File: src/rtl/uart_pkg.sv
// Shared types and helpers for the uart_ip receive and transmit paths.
package uart_pkg;

  localparam int UART_DATA_W = 8;

  typedef enum logic [2:0] {
    IDLE,
    START,
    DATA,
    PARITY,
    STOP
  } uart_rx_state_e;

  // Parity bit value that makes data+parity even (odd=0) or odd (odd=1).
  function automatic logic uart_parity(input logic [UART_DATA_W-1:0] data, input logic odd);
    return (^data) ^ odd;
  endfunction

endpackage

File: src/rtl/uart_baud_tick.sv
// Sample-tick generator: one tick every baud_div clk cycles (0 behaves as 1).
// Latency: first tick baud_div cycles after clr drops.
// Backpressure: none; clr holds the counter at 0 and suppresses ticks.
module uart_baud_tick #(
  parameter int DIV_W = 16
) (
  input  logic             clk,
  input  logic             arst_n,
  input  logic             clr,
  input  logic [DIV_W-1:0] baud_div,
  output logic             tick
);

  logic [DIV_W-1:0] cnt;
  logic [DIV_W-1:0] div_q;
  logic [DIV_W-1:0] div_eff;

  assign div_eff = (baud_div == '0) ? DIV_W'(1) : baud_div;

  // div_q only follows baud_div at a wrap, so a mid-period change cannot skip the terminal count
  assign tick = !clr && (cnt == div_q - DIV_W'(1));

  always_ff @(posedge clk or negedge arst_n) begin
    if (!arst_n) begin
      cnt   <= '0;
      div_q <= DIV_W'(1);
    end else if (clr || tick) begin
      cnt   <= '0;
      div_q <= div_eff;
    end else begin
      cnt <= cnt + DIV_W'(1);
    end
  end

endmodule

File: src/rtl/uart_rx.sv
// UART receiver: oversampled 8N1/8E1/8O1/8N2 deframer into a one-entry valid/ready holding register.
// Latency: rx_valid rises 1 clk after the last stop-bit decision sample.
// Backpressure: holding register full at frame end -> byte dropped, overrun_err pulses. UART_RX_MAJORITY_EN: 2-of-3 bit vote.
module uart_rx
  import uart_pkg::*;
#(
  parameter int OVERSAMPLE  = 16,
  parameter int DIV_W       = 16,
  parameter int SYNC_STAGES = 2
) (
  input  logic                   clk,
  input  logic                   arst_n,
  input  logic                   rx,
  input  logic                   rx_en,
  input  logic [DIV_W-1:0]       baud_div,
  input  logic                   parity_en,
  input  logic                   parity_odd,
  input  logic                   stop2,
  output logic [UART_DATA_W-1:0] rx_data,
  output logic                   rx_valid,
  input  logic                   rx_ready,
  output logic                   frame_err,
  output logic                   parity_err,
  output logic                   overrun_err,
  output logic                   busy
);

  localparam int S_W = $clog2(OVERSAMPLE);
  localparam int B_W = $clog2(UART_DATA_W);
  localparam logic [S_W-1:0] S_LAST   = S_W'(OVERSAMPLE - 1);
`ifdef UART_RX_MAJORITY_EN
  localparam logic [S_W-1:0] S_PRE0   = S_W'(OVERSAMPLE / 2 - 1);
  localparam logic [S_W-1:0] S_PRE1   = S_W'(OVERSAMPLE / 2);
  localparam logic [S_W-1:0] S_DECIDE = S_W'(OVERSAMPLE / 2 + 1);
`else
  localparam logic [S_W-1:0] S_DECIDE = S_W'(OVERSAMPLE / 2);
`endif
  localparam logic [B_W-1:0] B_LAST   = B_W'(UART_DATA_W - 1);

  logic [SYNC_STAGES-1:0]  sync_q;
  logic                    rx_s;
  logic                    rx_prev;
  uart_rx_state_e          state;
  logic [S_W-1:0]          s_cnt;
  logic [B_W-1:0]          bit_cnt;
  logic                    stop_idx;
  logic [UART_DATA_W-1:0]  shreg;
  logic                    ferr_q;
  logic                    perr_q;
  logic                    tick;
  logic                    sample_now;
  logic                    bit_val;
  logic                    frame_last;
  logic                    frame_done;
  logic                    load;
  logic                    overrun;

  assign rx_s = sync_q[SYNC_STAGES-1];

  always_ff @(posedge clk or negedge arst_n) begin
    if (!arst_n) begin
      sync_q  <= '1;
      rx_prev <= 1'b1;
    end else begin
      sync_q  <= {sync_q[SYNC_STAGES-2:0], rx};
      rx_prev <= rx_s;
    end
  end

  // Held clear while idle so tick phase is aligned to the detected start edge
  uart_baud_tick #(
    .DIV_W (DIV_W)
  ) u_tick (
    .clk      (clk),
    .arst_n   (arst_n),
    .clr      (state == IDLE),
    .baud_div (baud_div),
    .tick     (tick)
  );

  assign sample_now = tick && (s_cnt == S_DECIDE);

`ifdef UART_RX_MAJORITY_EN
  logic [1:0] maj_q;

  always_ff @(posedge clk or negedge arst_n) begin
    if (!arst_n) begin
      maj_q <= 2'b11;
    end else if (tick && (s_cnt == S_PRE0 || s_cnt == S_PRE1)) begin
      maj_q <= {maj_q[0], rx_s};
    end
  end

  assign bit_val = (maj_q[1] & maj_q[0]) | (maj_q[1] & rx_s) | (maj_q[0] & rx_s);
`else
  assign bit_val = rx_s;
`endif

  assign frame_last = (state == STOP) && (!stop2 || stop_idx);
  assign frame_done = rx_en && sample_now && frame_last;

  // State changes at the decision sample; s_cnt keeps running so bit boundaries stay put
  always_ff @(posedge clk or negedge arst_n) begin
    if (!arst_n) begin
      state    <= IDLE;
      s_cnt    <= '0;
      bit_cnt  <= '0;
      stop_idx <= 1'b0;
      shreg    <= '0;
      ferr_q   <= 1'b0;
      perr_q   <= 1'b0;
    end else if (!rx_en) begin
      state <= IDLE;
      s_cnt <= '0;
    end else begin
      if (state == IDLE) begin
        s_cnt <= '0;
      end else if (tick) begin
        s_cnt <= (s_cnt == S_LAST) ? '0 : s_cnt + S_W'(1);
      end

      case (state)
        IDLE: begin
          if (rx_prev && !rx_s) begin
            state    <= START;
            bit_cnt  <= '0;
            stop_idx <= 1'b0;
            ferr_q   <= 1'b0;
            perr_q   <= 1'b0;
          end
        end
        START: begin
          if (sample_now) begin
            state <= bit_val ? IDLE : DATA;
          end
        end
        DATA: begin
          if (sample_now) begin
            shreg   <= {bit_val, shreg[UART_DATA_W-1:1]};
            bit_cnt <= bit_cnt + B_W'(1);
            if (bit_cnt == B_LAST) begin
              state <= parity_en ? PARITY : STOP;
            end
          end
        end
        PARITY: begin
          if (sample_now) begin
            perr_q <= (bit_val != uart_parity(shreg, parity_odd));
            state  <= STOP;
          end
        end
        STOP: begin
          if (sample_now) begin
            if (!bit_val) begin
              ferr_q <= 1'b1;
            end
            if (frame_last) begin
              state <= IDLE;
            end else begin
              stop_idx <= 1'b1;
            end
          end
        end
        default: state <= IDLE;
      endcase
    end
  end

  assign load    = frame_done && (!rx_valid || rx_ready);
  assign overrun = frame_done && rx_valid && !rx_ready;

  always_ff @(posedge clk or negedge arst_n) begin
    if (!arst_n) begin
      rx_data     <= '0;
      rx_valid    <= 1'b0;
      frame_err   <= 1'b0;
      parity_err  <= 1'b0;
      overrun_err <= 1'b0;
    end else begin
      frame_err   <= frame_done && (ferr_q || !bit_val);
      parity_err  <= frame_done && perr_q;
      overrun_err <= overrun;
      if (load) begin
        rx_data  <= shreg;
        rx_valid <= 1'b1;
      end else if (rx_valid && rx_ready) begin
        rx_valid <= 1'b0;
      end
    end
  end

  assign busy = (state != IDLE);

endmodule
File: config.mk
export PLATFORM = asap7
export DESIGN_NAME = uart_rx
export DESIGN_NICKNAME = d
export VERILOG_FILES = /design/src/rtl/uart_pkg.sv /design/src/rtl/uart_baud_tick.sv /design/src/rtl/uart_rx.sv
export SDC_FILE = /design/constraint.sdc
export NUM_CORES = 1
export LEC_CHECK = 0
export BUFFER_PORTS_ARGS = -buffer_cell BUFx2_ASAP7_75t_R
export CAP_MARGIN = 40
export CORE_ASPECT_RATIO = 1.2
export CORE_UTILIZATION = 55
export CORNER = TC
export CTS_CLUSTER_DIAMETER = 25
export DETAILED_ROUTE_END_ITERATION = 10
export GPL_TIMING_DRIVEN = 0
export PLACE_DENSITY = 0.76
export SLEW_MARGIN = 20
export SYNTH_ARGS = -nofsm -noshare
export SYNTH_HDL_FRONTEND = slang
export SYNTH_SLANG_ARGS = --single-unit
File: constraint.sdc
# times in ps, capacitances in fF
create_clock -name clk -period 610 [get_ports clk]
set_input_delay 91.5 -clock clk [delete_from_list [all_inputs] [get_ports clk]]
set_output_delay 91.5 -clock clk [all_outputs]
set_load 2 [all_outputs]
Word level (Yosys, flattened, before mapping)
Cells that the tools add are included.
Cells by class
  $add $sub $neg: 4
  multipliers: 0
  div/mod/pow operators: 0
  magnitude comparators: 0
  equal/unequal tests: 23
  shifts and indexed selects: 0
  mux-type cells: 31
  bitwise gates (word level): 1
  reduce and logical (&&, ||, !) cells: 35
Operator list (count)
  3-bit two-way mux: 11
  16-bit two-way mux: 2
  3-bit != test, second input constant: 7
  16-bit by 1-bit adder with 16-bit output, second input constant: 1
  16-bit == test: 1
  16-bit zero test: 1
  4-bit two-way mux: 4
  16-bit by 1-bit subtractor with 16-bit output, second input constant: 1
  3-bit one-hot mux with 5 select lines: 1
  1-bit logical AND: 12
  2-bit != test, second input constant: 6
  5-bit AND reduction: 2
  4-bit == test, second input constant: 2
  1-bit two-way mux: 8
  4-bit AND reduction: 2
  2-bit nonzero test: 4
  8-bit XOR reduction: 1
  7-bit AND reduction: 1
  3-bit by 2-bit == test with 1-bit output, second input constant: 2
  3-bit == test, second input constant: 2
  1-bit one-hot mux with 2 select lines: 3
  3-bit one-hot mux with 2 select lines: 1
  1-bit zero test: 5
  4-bit by 1-bit adder with 4-bit output, second input constant: 1
  10 further kinds: 13
Word-level totals
  register bits: 68
  bits in latches: 0
  bits in writable memories: 0
  memory bits (read-only): 0
  input bits: 24
  output and inout port bits: 13
  logic and storage cells: 110
  memories: 0

Longest topological paths before layout
Gate-level depths: netlist of the first run.
  depth in word-level cells: 8
  depth in mapped cells: 12
  depth with buffers taken out: 8

By module
From an unflattened synthesis of the first run, not the netlist that was laid out.
Second synthesis, totals
  cells, all modules: 380
  area, all modules: 58.247 um^2
Modules (own cells, without submodules)
  uart_baud_tick: instances 1, cells an instance 202, area an instance 31.085 um^2, sequential area each 12.131 um^2
  uart_rx: instances 1, cells an instance 178, area an instance 27.163 um^2, sequential area each 13.647 um^2

Least setup slack after synthesis of the first run
Ideal clock, no wire load.
  path type: flip-flop to flip-flop
  from: register u_tick.cnt[0]
  to: register u_tick.cnt[15]
  library setup time: 18.8 ps
  arrival: 388.9 ps
  setup slack: 202.4 ps
  stages on the path, launching flop included: 10
  cells stage by stage: DFFASRHQNx1 > BUFx3 > OR5x1 > OR3x1 > OR3x1 > OR3x1 > OR4x1 > OR2x2 > XOR2x2 > AND2x2
Between the ends
  longest elaborated chain between the ends: 4
  elaborated cells between the ends (all ways): 5
  those cells by class: add/sub (1); eq/ne (1); mux (1); reduce/logical (2)
Ends and longest elaborated chain
  from (decl): RTL line uart_baud_tick.sv:14  | logic [DIV_W-1:0] cnt;
  from (signal assigned): RTL line uart_baud_tick.sv:31  | cnt <= cnt + DIV_W'(1);
  branches (longest 3 deep; another with 16-bit by 1-bit adder with 16-bit output)
  16-bit two-way mux (*): RTL line uart_baud_tick.sv:27  | end else if (clr || tick) begin
Every way passes the cells marked *.
A chain may end at the register's enable or synchronous reset.

Final worst setup path of the first run
  from: register u_tick.div_q[2]
  to: register u_tick.div_q[8]
Between the ends
  longest elaborated chain between the ends: 4
Ends and longest elaborated chain
  from (decl): RTL line uart_baud_tick.sv:15  | logic [DIV_W-1:0] div_q;
  from (signal assigned): RTL line uart_baud_tick.sv:29  | div_q <= div_eff;
  16-bit by 1-bit subtractor with 16-bit output: RTL line uart_baud_tick.sv:21  | assign tick = !clr && (cnt == div_q - DIV_W'(1));
  16-bit == test: RTL line uart_baud_tick.sv:21
  1-bit logical AND: RTL line uart_baud_tick.sv:21
  1-bit logical OR: RTL line uart_baud_tick.sv:27
No other way between the ends.

==> results of run 1 <==
-- cells in the mapped netlist, drive strengths merged --
| cell type | number |
|---|---|
| DFFASRHQN | 68 |
| AND3 | 37 |
| NAND2 | 37 |
| INV | 36 |
| XNOR2 | 30 |
| AO21 | 26 |
| AND2 | 19 |
| NOR2 | 19 |
| BUF | 18 |
| AND4 | 14 |
| OR3 | 14 |
| AOI21 | 13 |
| OA21 | 12 |
| OR2 | 10 |
| OA211 | 8 |
| OAI21 | 7 |
| AND5 | 6 |
| OR4 | 6 |
| NAND3 | 5 |
| XOR2 | 5 |
| NOR3 | 4 |
| OR5 | 4 |
| OAI22 | 3 |
| AOI211 | 2 |
| AO221 | 1 |
| AO32 | 1 |
| AOI221 | 1 |
| TIEHI | 1 |
-- final cells by class --
| cell class | count | area [um^2] | area share |
|---|---|---|---|
| tie | 68 | 2.97 | 0.0427 |
| timing repair buffer | 38 | 3.28 | 0.0471 |
| clock inverter | 6 | 0.569 | 0.00816 |
| buffer | 18 | 1.63 | 0.0234 |
| inverter | 36 | 1.57 | 0.0226 |
| clock buffer | 10 | 1.12 | 0.0161 |
| sequential | 68 | 25.8 | 0.370 |
| multi-input combinational | 284 | 30.4 | 0.436 |
| tap | 82 | 2.39 | 0.0343 |
-- sequential cells by signal (all words and copies together), names as in the netlist --
signal / cells
state: 3
sync_q: 2
stop_idx: 1
frame_err: 1
perr_q: 1
bit_cnt: 3
u_tick.div_q: 16
parity_err: 1
ferr_q: 1
shreg: 8
u_tick.cnt: 16
rx_prev: 1
rx_valid: 1
s_cnt: 4
overrun_err: 1
rx_data: 8
-- final timing paths --
check | start | to | slack, ps | cells after the start
worst max-delay path | u_tick.div_q[2] | u_tick.div_q[8] | 167 | 9
worst min-delay path | rx | sync_q[0] | 27 | 1
worst max register to register | u_tick.div_q[2] | u_tick.div_q[8] | 167 | 9
worst min register to register | sync_q[0] | sync_q[1] | 47 | 1
max in group asynchronous | arst_n | rx_prev | 507 | 3
min in group asynchronous | arst_n | state[0] | 31 | 2
-- power breakdown --
part	switching [W]	internal, W	total (W)
Combinational	0.000129	0.000120	0.000249
Clock	0.0000540	0.0000387	0.0000927
Sequential	0.0000246	0.000125	0.000149
-- cells by family after synthesis --
family,after synthesis,synth area share
buffers and inverters,54,0.0540
flip-flops,68,0.434
XOR/XNOR,35,0.0945
other,1,0.000736
AND/OR/NAND/NOR,175,0.281
AO/OA/AOI/OAI,74,0.136
-- metrics by stage --
step | cell area (um^2) | hold WS (ps) | std cells | setup slack [ps] | utilization
global placement | 67.4 | 47.3 | 592 | 176 | 0.644
floorplan | 62.3 | 46.6 | 474 | 202 | -
global route | 69.7 | 22.3 | 610 | 154 | 0.666
finish | 69.7 | 27.4 | 610 | 167 | 0.666
detailed placement | 68.0 | 48.5 | 594 | 173 | 0.650
CTS | 69.7 | 25.8 | 610 | 166 | 0.666
-- routing by layer --
metal | routed length [um] | vias to the layer above | share of wire
M7 | 0 | - | 0
M6 | 0 | 0 | 0
M5 | 22 | 0 | 0.021
M4 | 75 | 20 | 0.073
M3 | 566 | 175 | 0.55
M2 | 367 | 2229 | 0.36
M1 | - | 1556 | -
-- worst reg2reg max path, delay by kind of cell, from the launching register on --
kind                      cells  stage delay (ps)
AOI/OAI and AO/OA             2               60
xor gates and xnor gates      1               36
buffers and inverters         2               64
DFF                           1               83
and+or+nand+nor               4              182
==> results_dict.tcl, run 1 <==
set metrics [dict create \
    run_status "finished, final reports clean" \
    tritoncts "done" \
    clk_pin_slew_worst_paths_ps 25 \
    placementRows 41 \
    rsz0062_at_grt "no" \
    leakage_power_summed_over_all_cells_nw 48.7 \
    clkLatencyLatePin_ps 64 \
    cts.repair_timing.setup_buffer_count 0 \
    ys_top_cells_by_area "DFFASRHQNx1 (43%), XNOR2x2 (8.1%), AND3x1 (5.4%)" \
    period_share 0.726 \
    max_cap_violation_count 0 \
    synthDominantAreaCellType "DFFASRHQNx1" \
    synth_sequential_area_ratio 0.434 \
    ys_ff_latch 68 \
    worst_ir_drop_vdd_uv 2810 \
    area.growth.synth_to_final_pct 17.3 \
    critPathMaxFanout 10 \
    fin_skew_ps 4.46 \
    postCtsResizedCells 0 \
    routabilityCongestion 0.531 \
    grt_pass1_vias 3917 \
    die_y_um 13.4 \
    clock_sinks 68 \
    hpwlAfterDp_um 798 \
    drtAntennaViolNets 0 \
    routed-via-count 3980 \
    groute.layer.m2.usage 0.174 \
    syn-cell-area_um2 59.4 \
    setup_tns_ps 0 \
    tightestPinTransition_ps 70.7 \
    power-per-cell-area_nw_per_um2 7050 \
    yosys.area.top_type_share 0.434 \
    vias_per_cell 6.52 \
    final.fill_count 569 \
    cp_slowest_stage_delay_ps 83 \
    finalPower_w 0.000491 \
    worst_path_max_delay_cell "DFFASRHQNx1" \
    drtPass1Iterations 4 \
    global_route_m4_utilization 0.0232 \
    dieWidth_um 11.5 \
    gr-usage-m3 0.194 \
    port_buffers 36 \
    critical_path.startpoint_type "register" \
    cts.hold.buffers_added 0 \
    grt_start_max_net_pins 36 \
    netlist-cell-type-count 34 \
    remaining_drc_errors 0 \
    floorplan.die_area_um2 154 \
    crit_path_cell_trace "AND4x1 -> BUFx6f -> XNOR2x2 -> OA211x2 -> OR4x1 -> OR4x2 -> NAND2x2 -> BUFx3 -> AO21x2" \
    layout-drive-gt1-share 0.311 \
    path_delay_family "simple AND/OR/NAND/NOR gates" \
    totalWireLength_um 1030 \
    post_synthesis_area_per_instance_um2 0.146 \
    achievable-frequency_ghz 2.26 \
    drv_slew 0 \
    clock_tree.root_cell "BUFx4" \
    cts_made_buffers 9 \
    timing.critical_path.buf_inv 2 \
    htree_levels 3 \
    routedWlPerCell_um 1.69 \
    cp.required_ps 657 \
    min_path_type "input pin to register" \
    setup_viol 0 \
    grt_first_pass_wirelength_um 1740 \
    track_usage 0.0868 \
    fin_nets 547 \
    crit_path_end_kind "register" \
    coreArea_um2 105 \
    initial_utilization 0.568 \
    top_usage_layer "M3" \
    clockBufferDepth 2 \
    arrival_ps 490 \
    max_transition_margin 0.779 \
    detail_route.iter0.violations 141 \
    final_hold_viol_count 0 \
    top_ports 37 \
    setup.worst_path.class "register to register" \
    timing.final.crit_period_ps 443 \
    globalRoute.totalOverflow 0 \
    antenna_cells_inserted 0 \
    synth-warning-count 1 \
    most-common-layout-cells "DFFASRHQNx1 (68), TIEHIx1 (68), BUFx2 (47)" \
    synth_cells 407 \
]
No activity file was read; power rests on OpenSTA's default activity.
==> run 2, diff against run 1 <==
- PLACE_DENSITY: 0.76 -> 0.79
- clock period: 610 -> 400 ps (I/O delays scaled with it)
==> run 2 against run 1 <==
The run now ends with setup timing unresolved. Power is 67% higher. Clock-buffer cell count stayed put. Highest routed layer unchanged. Sequential power is 48% higher. Core utilization is 3.7 points higher. Critical path depth is 1 higher. Wire length is 6.0% higher. Largest power group unchanged. Clock skew is 0.22 ps higher. Via count is 4.7% higher. Hold slack worse by 13 ps. Maximum frequency is 8.3% higher.
==> results_dict.tcl, run 2 (synthesis results as in run 1) <==
set metrics [dict create \
    crit_path_end_kind "register" \
    hpwlAfterDp_um 797 \
    p_int_w 0.000487 \
    hold_path_stages 2 \
    clk_pin_slew_worst_paths_ps 24 \
    track_usage 0.0889 \
    power.combinational.fraction 0.570 \
    die_y_um 13.4 \
    grt_first_pass_wirelength_um 1790 \
    initial_utilization 0.568 \
    achievable-frequency_ghz 2.44 \
    area.growth.synth_to_final_pct 23.9 \
    arrival_ps 465 \
    final.fill_count 525 \
    top_ports 37 \
    detail_route.iter0.violations 143 \
    holdCritStartpoint "rx" \
    placementRows 41 \
    most-common-layout-cells "DFFASRHQNx1 (68), TIEHIx1 (68), BUFx2 (45)" \
    worst_ir_drop_vdd_uv 4050 \
    globalRoute.totalOverflow 0 \
    stdcell_count 649 \
    clock_tree.root_cell "BUFx4" \
    sw_frac_of_total 0.407 \
    final_design_area_no_fill_um2 73.6 \
    rr_endpoint "u_tick.div_q[0]" \
    routed-via-count 4167 \
    routabilityCongestion 0.542 \
    fin_skew_ps 4.68 \
    reg2reg_slack_ps -9 \
    antenna_cells_inserted 0 \
    max_cap_violation_count 0 \
    leakage_power_summed_over_all_cells_nw 55.4 \
    setup.worst_path.class "register to register" \
    grt_start_max_net_pins 37 \
    grt_pass1_vias 3916 \
    clockBufferDepth 2 \
    tightestPinTransition_ps 116 \
    drtAntennaViolNets 0 \
    dieWidth_um 11.5 \
    htree_levels 3 \
    vias_per_cell 6.42 \
    routedWlPerCell_um 1.68 \
    timing.final.crit_period_ps 409 \
    coreArea_um2 105 \
    m2Wirelength_um 391 \
    clock_sinks 68 \
    drv_slew 0 \
    critPathMaxFanout 7 \
    port_buffers 36 \
    cts_made_buffers 9 \
    layout-drive-gt1-share 0.374 \
    power.net_switching_w 0.000334 \
    remaining_drc_errors 0 \
    max_transition_margin 0.638 \
    m4_wirelength_um 80 \
    critical_path.startpoint_type "register" \
    failed_checks "setup timing" \
    post_dp_cell_area_um2 67.7 \
    totalWireLength_um 1090 \
    period_share 1.02 \
    tritoncts "done" \
    cp.required_ps 456 \
    final_hold_viol_count 0 \
    setup_slack_ps -9.35 \
    setup_viol 13 \
    top_regs "u_tick.cnt: 16 flops, u_tick.div_q: 16 flops" \
    run_status "finished with violations" \
    power-per-cell-area_nw_per_um2 11100 \
    sequentialPowerShare 0.269 \
    clkLatencyLatePin_ps 63 \
    fin_nets 586 \
    m3RoutedLength_um 602 \
    floorplan.die_area_um2 154 \
    dp.cells 593 \
    min_delay_worst_endpoint "sync_q[0]" \
    rsz0062_at_grt "yes" \
    r2r-start "u_tick.div_q[2]" \
    min_path_type "input pin to register" \
    drtPass1Iterations 3 \
    reg2reg_path_depth 10 \
    clock_power_share 0.161 \
]
run 2: changes by cell type in the layout (fill, tap and decap cells not counted), sizes merged:
cell  delta
BUF     +39
run 2: cell type report:
class / instances / area (um^2) / share of cell area
timing repair buffer: 79 / 6.82 / 0.0927
tie: 68 / 2.97 / 0.0404
clock buffer: 10 / 1.12 / 0.0152
buffer: 16 / 1.68 / 0.0228
inverter: 36 / 1.57 / 0.0214
multi-input combinational: 284 / 30.8 / 0.419
tap: 82 / 2.39 / 0.0325
sequential: 68 / 25.8 / 0.350
clock inverter: 6 / 0.452 / 0.00614
run 2: through the flow:
stage	total power (W)	TNS (ps)	worst slack, ps	utilization	hold slack (ps)
after global placement	0.000603	-732	-28.3	0.644	47.8
after floorplan	0.000561	-10.1	-2.22	-	33.3
final	0.000820	-55.7	-9.35	0.704	14.4
after global routing	0.000849	-271	-20.0	0.704	8.66
after CTS	0.000792	-132	-11.8	0.683	4.83
after detailed placement	0.000610	-869	-30.5	0.647	48.4
run 2: timing repair:
action / CTS / global route
resized for setup: 10 / 12
pin swaps: 13 / 17
setup endpoints to repair: 54 / 39
gates cloned: 2 / 1
hold buffers: 1 / 1
setup buffers: 20 / 17
endpoints found under the hold margin: 1 / 2
run 2: power groups by stage:
stage          sequential (W)  clock, W  combinational, W
2_1_floorplan        0.000227         0          0.000335
3_3_place_gp         0.000231         0          0.000372
3_5_place_dp         0.000232         0          0.000378
4_1_cts              0.000220  0.000133          0.000439
5_1_grt              0.000223  0.000140          0.000486
6_report             0.000220  0.000132          0.000468
run 2: routing by layer:
metal	vias up	GRT usage	share of wire
M1	1634	-	-
M2	2331	0.182	0.36
M3	184	0.198	0.55
M4	18	0.0283	0.073
M5	0	0.0226	0.016
M6	0	0	0
M7	-	0	0
run 2: worst max-delay path: stages, from the launching register on:
cell and delay (ps):
DFFASRHQNx1 73, AND4x1 39, BUFx6f 21, AND4x1 30, XNOR2x2 38, OR3x1 36, OR4x2 57, NAND2x2 33
BUFx6f 29, AND3x1 30, AOI21x1 10
run 2: how the worst max path moves through the flow:
stage                          from                to  cells past startpoint
CTS                 u_tick.div_q[1]          s_cnt[1]                     10
floorplan           u_tick.div_q[2]   u_tick.div_q[8]                     10
global placement    u_tick.div_q[2]   u_tick.div_q[7]                     10
detailed placement  u_tick.div_q[2]  u_tick.div_q[13]                     10
global route        u_tick.div_q[2]   u_tick.div_q[0]                     10
finish              u_tick.div_q[2]   u_tick.div_q[0]                     10
==> run 3, diff against run 2 <==
- GPL_TIMING_DRIVEN: 0 -> not set
==> run 3 against run 2 <==
The flow now finishes without violations. Cell area shrank 2.3%. Clock power is 5% higher. Register-to-register slack better by 14 ps. Final cell count down 1.5%. Wire length decreased by 6.2%. Hold slack worse by 12 ps. Power is 5.0% lower. Combinational power down 10%. Global-route usage decreased by 0.45 points. Core utilization decreased by 1.6 points. Sequential power is essentially flat. Highest routed layer unchanged.
==> results_dict.tcl, run 3 (synthesis results as in run 1) <==
set metrics [dict create \
    run_status "finished, final reports clean" \
    top_ports 37 \
    period_share 0.989 \
    layout-drive-gt1-share 0.348 \
    htree_levels 3 \
    max_transition_margin 0.657 \
    vias_per_cell 6.35 \
    floorplan.die_area_um2 154 \
    setup.worst_path.start "u_tick.div_q[5]" \
    tightestPinTransition_ps 110 \
    drv_slew 0 \
    clock_sinks 68 \
    coreArea_um2 105 \
    setup.worst_path.class "register to register" \
    drtPass1Iterations 3 \
    placementRows 41 \
    hpwlAfterDp_um 806 \
    initial_utilization 0.568 \
    cp.required_ps 458 \
    worst_ir_drop_vdd_uv 4300 \
    globalRoute.totalOverflow 0 \
    most-common-layout-cells "DFFASRHQNx1 (68), TIEHIx1 (68), BUFx3 (43)" \
    max_cap_violation_count 0 \
    crit_path_cell_trace "XOR2x2 -> OR4x1 -> OA211x2 -> OR4x1 -> OR4x2 -> BUFx6f -> OR3x1 -> OA211x2" \
    die_y_um 13.4 \
    detail_route.iter0.violations 125 \
    port_buffers 36 \
    remaining_drc_errors 0 \
    min_path_type "input pin to async pin" \
    achievable-frequency_ghz 2.53 \
    timing.final.crit_period_ps 396 \
    clk_pin_slew_worst_paths_ps 24 \
    tritoncts "done" \
    dieWidth_um 11.5 \
    finalPower_w 0.000780 \
    fin_nets 576 \
    fin_skew_ps 4.55 \
    power-per-cell-area_nw_per_um2 10800 \
    leakage_power_summed_over_all_cells_nw 53.1 \
    routabilityCongestion 0.557 \
    grt_pass1_vias 3786 \
    postLayoutCoreUtil 0.688 \
    critical_path.startpoint_type "register" \
    grt_first_pass_wirelength_um 1710 \
    final_hold_viol_count 0 \
    routed-via-count 4060 \
    r2r-start "u_tick.div_q[5]" \
    setup_viol 0 \
    critPathMaxFanout 6 \
    clock_tree.root_cell "BUFx4" \
    worst_path_max_delay_cell "DFFASRHQNx1" \
    track_usage 0.0844 \
    arrival_ps 454 \
    totalWireLength_um 1030 \
    drtAntennaViolNets 0 \
    top_regs "u_tick.cnt: 16 flops, u_tick.div_q: 16 flops" \
    routedWlPerCell_um 1.60 \
    rsz0062_at_grt "yes" \
    grt_start_max_net_pins 33 \
    area.growth.synth_to_final_pct 21.1 \
    cp_slowest_stage_delay_ps 76 \
    cts_made_buffers 9 \
    clockBufferDepth 2 \
    crit_path_end_kind "register" \
    antenna_cells_inserted 0 \
    clkLatencyLatePin_ps 63 \
]
## run 3: cell types whose count changed in the layout (fill, tap and decap cells not counted), sizes merged
cell | before | now
BUF | 105 | 96
INV | 42 | 41
## run 3: area by class of cell
cell class / instances / area [um^2]
sequential: 68 / 25.8
fill: 573 / 32.7
multi-input combinational: 284 / 30.4
clock buffer: 11 / 1.27
tap: 82 / 2.39
inverter: 36 / 1.57
tie: 68 / 2.97
clock inverter: 5 / 0.423
timing repair buffer: 85 / 7.12
## run 3: critical path: cells and delay by family (launching register included)
| kind | cells | cell delay (ps) |
|---|---|---|
| AOI/OAI and AO/OA | 2 | 77 |
| xor gates and xnor gates | 1 | 37 |
| buffers and inverters | 1 | 27 |
| DFF | 1 | 76 |
| and+or+nand+nor | 4 | 172 |
## run 3: routing by layer
layer  vias to the layer above  global-route usage  routed length (um)  part of all wire
M3                         196               0.186                 567              0.55
M5                           0              0.0240                  18             0.018
M1                        1614                   -                   -                 -
M4                          20              0.0268                  85             0.083
M7                           -                   0                   0                 0
M2                        2230               0.173                 354              0.35
M6                           0                   0                   0                 0
## run 3: power by group
part / total, W / internal, W / switching [W]
Sequential: 0.000221 / 0.000190 / 0.0000304
Clock: 0.000139 / 0.0000629 / 0.0000759
Combinational: 0.000420 / 0.000210 / 0.000210
## run 3: stage by stage
stage	instance area, um^2	setup WS (ps)	hold WS (ps)	TNS [ps]	cells
after floorplan	62.4	-2.22	33.3	-10.1	474
after global placement	69.5	8.12	47.7	0	615
after detailed placement	69.5	1.79	49.9	0	615
after CTS	71.4	0.656	1.95	0	633
after global routing	71.9	-2.20	0.449	-9.68	639
final	71.9	4.44	2.17	0	639
## run 3: worst paths after layout
check | end | slack (ps) | cells past startpoint
max | s_cnt[1] | 4 | 8
min | frame_err | 2 | 1
max reg2reg | s_cnt[1] | 4 | 8
min reg2reg | sync_q[1] | 49 | 1
max in group asynchronous | u_tick.div_q[0] | 293 | 2
min in group clk | sync_q[0] | 12 | 2
## run 3: repair_timing
action / in CTS / in global routing
setup endpoints to repair: 1 / 3
hold buffers: 1 / 0
gates resized for setup: 1 / 2
gates cloned: 0 / 1
setup buffers: 1 / 5
pin swaps: 0 / 13
endpoints found under the hold margin: 1 / 0
